File: src/rtl/ctrl_decode_pipe.sv
// RV32I(+M) decode into a registered ID/EX control bundle, 1-cycle latency when unstalled.
// Backpressure: combinational stall holds PC and IF/ID on load-use or while a divide occupies EX.
module ctrl_decode_pipe #(
    parameter int M_EXT   = 0,
    parameter int DIV_LAT = 4
) (
    input  logic        clk,
    input  logic        rst_n,
    input  logic [31:0] if_id_inst,
    input  logic        if_id_valid,
    input  logic        flush,
    output logic        stall,
    output logic        ex_valid,
    output logic        ex_regwrite,
    output logic        ex_memwrite,
    output logic        ex_memread,
    output logic        ex_alusrc,
    output logic        ex_branch,
    output logic        ex_jal,
    output logic        ex_jalr,
    output logic        ex_auipc,
    output logic        ex_lui,
    output logic        ex_muldiv,
    output logic        ex_illegal,
    output logic [1:0]  ex_resultsrc,
    output logic [2:0]  ex_immtype,
    output logic [4:0]  ex_alucontrol,
    output logic [2:0]  ex_funct3,
    output logic [4:0]  ex_rd,
    output logic [4:0]  ex_rs1,
    output logic [4:0]  ex_rs2
);
    typedef struct packed {
        logic       valid;
        logic       regwrite;
        logic       memwrite;
        logic       memread;
        logic       alusrc;
        logic       branch;
        logic       jal;
        logic       jalr;
        logic       auipc;
        logic       lui;
        logic       muldiv;
        logic       illegal;
        logic [1:0] resultsrc;
        logic [2:0] immtype;
        logic [4:0] alucontrol;
        logic [2:0] funct3;
        logic [4:0] rd;
        logic [4:0] rs1;
        logic [4:0] rs2;
    } ctrl_t;

    localparam logic [6:0] OP_LUI = 7'b0110111, OP_AUIPC = 7'b0010111, OP_JAL = 7'b1101111,
                           OP_JALR = 7'b1100111, OP_BR = 7'b1100011, OP_LOAD = 7'b0000011,
                           OP_STORE = 7'b0100011, OP_IMM = 7'b0010011, OP_OP = 7'b0110011;
    localparam logic [4:0] A_ADD = 5'b00000, A_SUB = 5'b10000, A_AND = 5'b00001, A_OR = 5'b00010,
                           A_XOR = 5'b00011, A_SLL = 5'b00100, A_SRL = 5'b00101, A_SRA = 5'b00110,
                           A_SLT = 5'b10111, A_SLTU = 5'b11000;
    localparam logic [2:0] IMM_I = 3'b000, IMM_S = 3'b001, IMM_B = 3'b010, IMM_U = 3'b011, IMM_J = 3'b100;
    localparam logic [6:0] F7_0 = 7'b0000000, F7_ALT = 7'b0100000, F7_M = 7'b0000001;
    localparam logic [4:0] DIV_INIT = 5'(DIV_LAT - 1);

    logic [6:0] opcode, f7;
    logic [2:0] f3;
    ctrl_t      dec, ex_d, ex_q;
    logic       use_rs1, use_rs2, load_use, busy, is_div;
    logic [4:0] cnt_d, cnt_q;

    assign opcode = if_id_inst[6:0];
    assign f3     = if_id_inst[14:12];
    assign f7     = if_id_inst[31:25];

    always_comb begin
        dec        = '0;
        use_rs1    = 1'b0;
        use_rs2    = 1'b0;
        dec.funct3 = f3;
        dec.rd     = if_id_inst[11:7];
        dec.rs1    = if_id_inst[19:15];
        dec.rs2    = if_id_inst[24:20];
        case (opcode)
            OP_OP: begin
                use_rs1 = 1'b1; use_rs2 = 1'b1; dec.regwrite = 1'b1;
                if (f7 == F7_0) begin
                    case (f3)
                        3'b000:  dec.alucontrol = A_ADD;
                        3'b001:  dec.alucontrol = A_SLL;
                        3'b010:  dec.alucontrol = A_SLT;
                        3'b011:  dec.alucontrol = A_SLTU;
                        3'b100:  dec.alucontrol = A_XOR;
                        3'b101:  dec.alucontrol = A_SRL;
                        3'b110:  dec.alucontrol = A_OR;
                        default: dec.alucontrol = A_AND;
                    endcase
                end else if (f7 == F7_ALT && f3 == 3'b000) begin
                    dec.alucontrol = A_SUB;
                end else if (f7 == F7_ALT && f3 == 3'b101) begin
                    dec.alucontrol = A_SRA;
                end else if (f7 == F7_M && M_EXT != 0) begin
                    dec.muldiv     = 1'b1;
                    dec.alucontrol = {2'b01, f3};
                end else begin
                    dec.illegal = 1'b1;
                end
            end
            OP_IMM: begin
                use_rs1 = 1'b1; dec.regwrite = 1'b1; dec.alusrc = 1'b1; dec.immtype = IMM_I;
                case (f3)
                    3'b000:  dec.alucontrol = A_ADD;
                    3'b010:  dec.alucontrol = A_SLT;
                    3'b011:  dec.alucontrol = A_SLTU;
                    3'b100:  dec.alucontrol = A_XOR;
                    3'b110:  dec.alucontrol = A_OR;
                    3'b111:  dec.alucontrol = A_AND;
                    3'b001: begin
                        dec.alucontrol = A_SLL;
                        dec.illegal    = (f7 != F7_0);
                    end
                    default: begin
                        dec.alucontrol = (f7 == F7_ALT) ? A_SRA : A_SRL;
                        dec.illegal    = (f7 != F7_0) && (f7 != F7_ALT);
                    end
                endcase
            end
            OP_LOAD: begin
                use_rs1 = 1'b1; dec.regwrite = 1'b1; dec.memread = 1'b1; dec.alusrc = 1'b1;
                dec.resultsrc = 2'b01; dec.immtype = IMM_I;
                dec.illegal   = (f3 == 3'b011) || (f3 == 3'b110) || (f3 == 3'b111);
            end
            OP_STORE: begin
                use_rs1 = 1'b1; use_rs2 = 1'b1; dec.memwrite = 1'b1; dec.alusrc = 1'b1;
                dec.immtype = IMM_S;
                dec.illegal = f3[2] || (f3 == 3'b011);
            end
            OP_BR: begin
                use_rs1 = 1'b1; use_rs2 = 1'b1; dec.branch = 1'b1; dec.immtype = IMM_B;
                dec.alucontrol = A_SUB;
                dec.illegal    = (f3 == 3'b010) || (f3 == 3'b011);
            end
            OP_JAL: begin
                dec.regwrite = 1'b1; dec.jal = 1'b1; dec.resultsrc = 2'b10; dec.immtype = IMM_J;
            end
            OP_JALR: begin
                use_rs1 = 1'b1; dec.regwrite = 1'b1; dec.jalr = 1'b1; dec.alusrc = 1'b1;
                dec.resultsrc = 2'b10; dec.immtype = IMM_I;
                dec.illegal   = (f3 != 3'b000);
            end
            OP_LUI: begin
                dec.regwrite = 1'b1; dec.lui = 1'b1; dec.alusrc = 1'b1; dec.immtype = IMM_U;
            end
            OP_AUIPC: begin
                dec.regwrite = 1'b1; dec.auipc = 1'b1; dec.alusrc = 1'b1; dec.immtype = IMM_U;
            end
            default: dec.illegal = 1'b1;
        endcase
        // An illegal op must not write, access memory, redirect, or create a hazard.
        if (dec.illegal) begin
            dec         = '0;
            dec.illegal = 1'b1;
            use_rs1     = 1'b0;
            use_rs2     = 1'b0;
        end
        dec.valid = 1'b1;
        if (!if_id_valid) begin
            dec     = '0;
            use_rs1 = 1'b0;
            use_rs2 = 1'b0;
        end
    end

    assign is_div   = dec.muldiv && f3[2];
    assign busy     = (cnt_q != 5'd0);
    assign load_use = ex_q.valid && ex_q.memread && (ex_q.rd != 5'd0) &&
                      ((use_rs1 && (dec.rs1 == ex_q.rd)) || (use_rs2 && (dec.rs2 == ex_q.rd)));
    assign stall    = !flush && (busy || load_use);

    always_comb begin
        ex_d  = ex_q;
        cnt_d = cnt_q;
        if (flush) begin
            ex_d  = '0;
            cnt_d = 5'd0;
        end else if (busy) begin
            cnt_d = cnt_q - 5'd1;
        end else if (load_use) begin
            ex_d = '0;
        end else begin
            ex_d  = dec;
            cnt_d = is_div ? DIV_INIT : 5'd0;
        end
    end

    always_ff @(posedge clk or negedge rst_n) begin
        if (!rst_n) begin
            ex_q  <= '0;
            cnt_q <= 5'd0;
        end else begin
            ex_q  <= ex_d;
            cnt_q <= cnt_d;
        end
    end

    assign ex_valid      = ex_q.valid;
    assign ex_regwrite   = ex_q.regwrite;
    assign ex_memwrite   = ex_q.memwrite;
    assign ex_memread    = ex_q.memread;
    assign ex_alusrc     = ex_q.alusrc;
    assign ex_branch     = ex_q.branch;
    assign ex_jal        = ex_q.jal;
    assign ex_jalr       = ex_q.jalr;
    assign ex_auipc      = ex_q.auipc;
    assign ex_lui        = ex_q.lui;
    assign ex_muldiv     = ex_q.muldiv;
    assign ex_illegal    = ex_q.illegal;
    assign ex_resultsrc  = ex_q.resultsrc;
    assign ex_immtype    = ex_q.immtype;
    assign ex_alucontrol = ex_q.alucontrol;
    assign ex_funct3     = ex_q.funct3;
    assign ex_rd         = ex_q.rd;
    assign ex_rs1        = ex_q.rs1;
    assign ex_rs2        = ex_q.rs2;
endmodule

File: config.mk
export PLATFORM = asap7
export DESIGN_NAME = ctrl_decode_pipe
export DESIGN_NICKNAME = d
export VERILOG_FILES = /design/src/rtl/ctrl_decode_pipe.sv
export SDC_FILE = /design/constraint.sdc
export NUM_CORES = 1
export LEC_CHECK = 0
export ABC_CLOCK_PERIOD_IN_PS = 370
export BUFFER_PORTS_ARGS = -buffer_cell BUFx4_ASAP7_75t_R
export CAP_MARGIN = 20
export CORE_AREA = 2 2 10.3 10.5
export CORNER = BC
export CTS_CLUSTER_SIZE = 40
export DETAILED_ROUTE_END_ITERATION = 8
export DIE_AREA = 0 0 12.3 12.5
export PLACE_DENSITY = 0.77
export SKIP_LAST_GASP = 1
export SLEW_MARGIN = 20
export SYNTH_ARGS = -nofsm -noshare
export SYNTH_HDL_FRONTEND = slang
export SYNTH_SLANG_ARGS = --single-unit
File: constraint.sdc
# times in ps, capacitances in fF
create_clock -name clk -period 370 [get_ports clk]
set_input_delay 74 -clock clk [delete_from_list [all_inputs] [get_ports clk]]
set_output_delay 74 -clock clk [all_outputs]
set_load 5 [all_outputs]
==> run_results.csv <==
group,metric,value,unit
logic_synthesis,synthSimpleGateAreaFrac,16.74,%
clock_network,cts_buffers,5,
timing,hold_viol_final,0,
place,dp_hpwl,717.1,µm
logic_synthesis,yosysWarnings,1,
status,status,"finished with violations",
timing,setup_violations,1,
logic_synthesis,synth_comb_area_leader,"compound AO/OA/AOI/OAI gates",
power_and_ir_drop,ir_drop,0.002005,V
logic_synthesis,ys_types,37,
timing,slew_violations,0,
cells_and_area,drive_above_1_share,40.40,%
setup_path,rrSetupSlack,107,ps
floorplanning,dieWidth,12.30,µm
logic_synthesis,syn_area,35.36,µm²
grt,use_m3,15.68,%
setup_path,worst-r2r-cell-count,9,
cells_and_area,multi_input_area,16.27,µm²
setup_path,crit_path_end_kind,"output port",
clock_network,cts_tree,"built",
grt,grt_max_degree,43,
clock_network,ctsLongestPathBuffers,2,
logic_synthesis,ys_top_cells_by_area,"DFFASRHQNx1 (45%), AO32x1 (12%), INVx1 (6.4%)",
grt,grt_pass1_wl,1460,µm
drt,first_pass_iters,4,
floorplanning,core-area,66.48,µm²
cells_and_area,final-seq-area,15.92,µm²
logic_synthesis,ys_seq_area_share,45.03,%
setup_path,worst_ep_arrival_time,297,ps
setup_path,regToRegEndpoint,"ex_memwrite",
place,placed_cell_area,47.79,µm²
timing,min_period,371.3,ps
timing,worstMarginPinSlew,93.71,ps
logic_synthesis,async_flop_share,100.0,%
floorplanning,start_util,53.18,%
timing,fin_hold_ws,38.93,ps
job,maxCapViolations,0,
setup_path,crit_path_start_kind,"input pin",
cells_and_area,final_cell_area,50.34,µm²
drt,drc_errors,0,
grt,grtUsageTotal,7.273,%
logic_synthesis,synth_fa_ha_area_share,0,%
drt,ant_nets,0,
cells_and_area,syn_to_final_growth,42.39,%
drt,drt_iter0_markers,91,
timing,skew,3.213,ps
clock_network,clk_pin_slew,27,ps
timing,relSlewSlack,70.71,%
drt,vias,3108,
setup_path,worstPathRequired,296,ps
setup_path,crit_fanout,5,
logic_synthesis,ys_ff_latch,42,
drt,routed_wl,932,µm
floorplanning,rows,30,
cells_and_area,final_common_cell,"BUFx4",
grt,gr-usage-m4,2.941,%
floorplanning,dieArea,153.8,µm²
grt,gr-usage-m2,14.51,%
logic_synthesis,synth_ff_type,"DFFASRHQNx1",
timing,setup_ws,-1.312,ps
logic_synthesis,synth_xor_area_share,2.763,%
clock_network,clk_root_buffer_cell,"BUFx2",
floorplanning,die_h,12.50,µm
hold_path,min_path_type,"in2async",
place,gp_congestion,0.6002,
cells_and_area,n_antenna_cell,0,
drt,avgViaCountPerCell,6.816,
timing,max_clock_freq,2693,MHz
power_and_ir_drop,power.density_cell_area,7269,nW/µm²
clock_network,cts_hold_buf,0,
logic_synthesis,synth_cells,255,
drt,wl_per_cell,2.044,µm
cells_and_area,nets,431,
place,io_buffers,75,
grt,grt_overflow,0,
grt,busiest_layer,"M3",
logic_synthesis,synth_top_area_cell,"DFFASRHQNx1",
place,dp_slack,-16.12,ps
logic_synthesis,syn_area_per_cell,0.1387,µm²
clock_network,htreeDepth,2,
floorplanning,pin_count,77,
cells_and_area,nFillCells,346,
status,violations,"setup timing",
setup_path,crit_type,"in2out",
logic_synthesis,synth_top_area_share,45.03,%
power_and_ir_drop,p_leak,0.02841,µW
clock_network,cts.sinks,42,
setup_path,r2r_start,"ex_rd[0]",
cells_and_area,layout_common_cells,"BUFx4 (63), INVx1 (50), DFFASRHQNx1 (42), TIEHIx1 (42), AO32x1 (35)",
timing,timing.final.crit_share,100.4,%
logic_synthesis,synth_compound_area_share,24.54,%
timing,rsz0062_at_grt,"true",
clock_network,clk_latency,40,ps
grt,grt_pass1_vias,2968,
-- Yosys cell counts (2+ instances only) --
master,count
DFFASRHQNx1,42
OR5x1,2
AO32x1,35
OR3x1,5
AOI211x1,2
OA211x2,4
BUFx4f,2
OR4x1,3
AOI22x1,2
OR2x2,2
AND5x1,4
NOR2x1,4
AND4x1,8
OA21x2,6
XOR2x2,5
INVx1,52
OAI21x1,3
AND3x1,11
BUFx2,13
BUFx3,3
AOI21x1,6
AO21x1,10
NAND2x1,6
AND2x2,12
-- worst max-delay path, stage by stage --
cell	delay, ps
BUFx12f	10
INVx5	4
OR5x1	31
OR5x1	37
AND4x1	18
BUFx3	18
AND3x1	13
OA22x2	18
AO33x2	34
NAND2x2	10
OAI21x1	9
BUFx6f	16
-- through the flow --
stage / std cells / total power, µW / util [%] / setup TNS (ps)
3_3_place_gp: 441 / 280.2 / 71.89 / -12.69
6_report: 456 / 365.9 / 75.72 / -1.312
5_1_grt: 456 / 379.8 / 75.72 / -6.229
3_5_place_dp: 441 / 281.7 / 71.89 / -16.12
2_1_floorplan: 296 / 241.9 / - / 0
4_1_cts: 455 / 364.5 / 74.89 / 0
-- flip-flops by register name, summed over array words and instances, names as in the netlist --
register and flops:
cnt_q 5, ex_alucontrol 5, ex_alusrc 1, ex_auipc 1, ex_branch 1, ex_funct3 3, ex_illegal 1, ex_immtype 2
ex_jal 1, ex_jalr 1, ex_lui 1, ex_memwrite 1, ex_rd 5, ex_regwrite 1, ex_resultsrc 2, ex_rs1 5
ex_rs2 5, ex_valid 1
-- report_power, final --
part	switching, µW	internal [µW]	total [µW]
sequential	8.81	115	124
clock	54.1	26.7	80.8
combinational	93.1	68.4	162
total	156	210	366
-- area by class of cell --
cell class / count / area share (%)
repair buffers: 110 / 22.91
tie cells: 43 / 3.736
flip-flops and latches: 42 / 31.62
inverters: 53 / 4.778
clock buffers: 7 / 1.014
well taps: 60 / 3.475
clock inverters: 1 / 0.1448
multi-input cells: 140 / 32.32
-- worst max-delay path by stage --
stage	start	to	slack, ps
final	if_id_inst[4]	stall	-1
after global placement	if_id_inst[0]	stall	-13
after CTS	if_id_inst[26]	stall	0.07
after global routing	if_id_inst[4]	stall	-6
after floorplan	if_id_inst[6]	stall	3
after detailed placement	if_id_inst[0]	stall	-16
-- repair_timing --
item / CTS / global route
gates cloned: 1 / 0
gates resized for setup: 21 / 12
setup buffers: 5 / 1
pin swaps: 20 / 11
endpoints found under the setup margin: 1 / 1
-- kinds of logic (layout without fill, tap and decap cells) --
kind of cell,after synthesis,count (layout)
compound gates,74,74
xor+xnor,6,6
buf+inv,71,171
flops,42,42
other cells,2,43
simple gates,60,60
-- per-layer routing --
metal	vias to the layer above	routed length (µm)
M7	-	0
M6	0	0
M5	0	41
M4	46	115
M3	273	466
M2	1641	307
M1	1148	-
(Power assumes the default switching activity.)
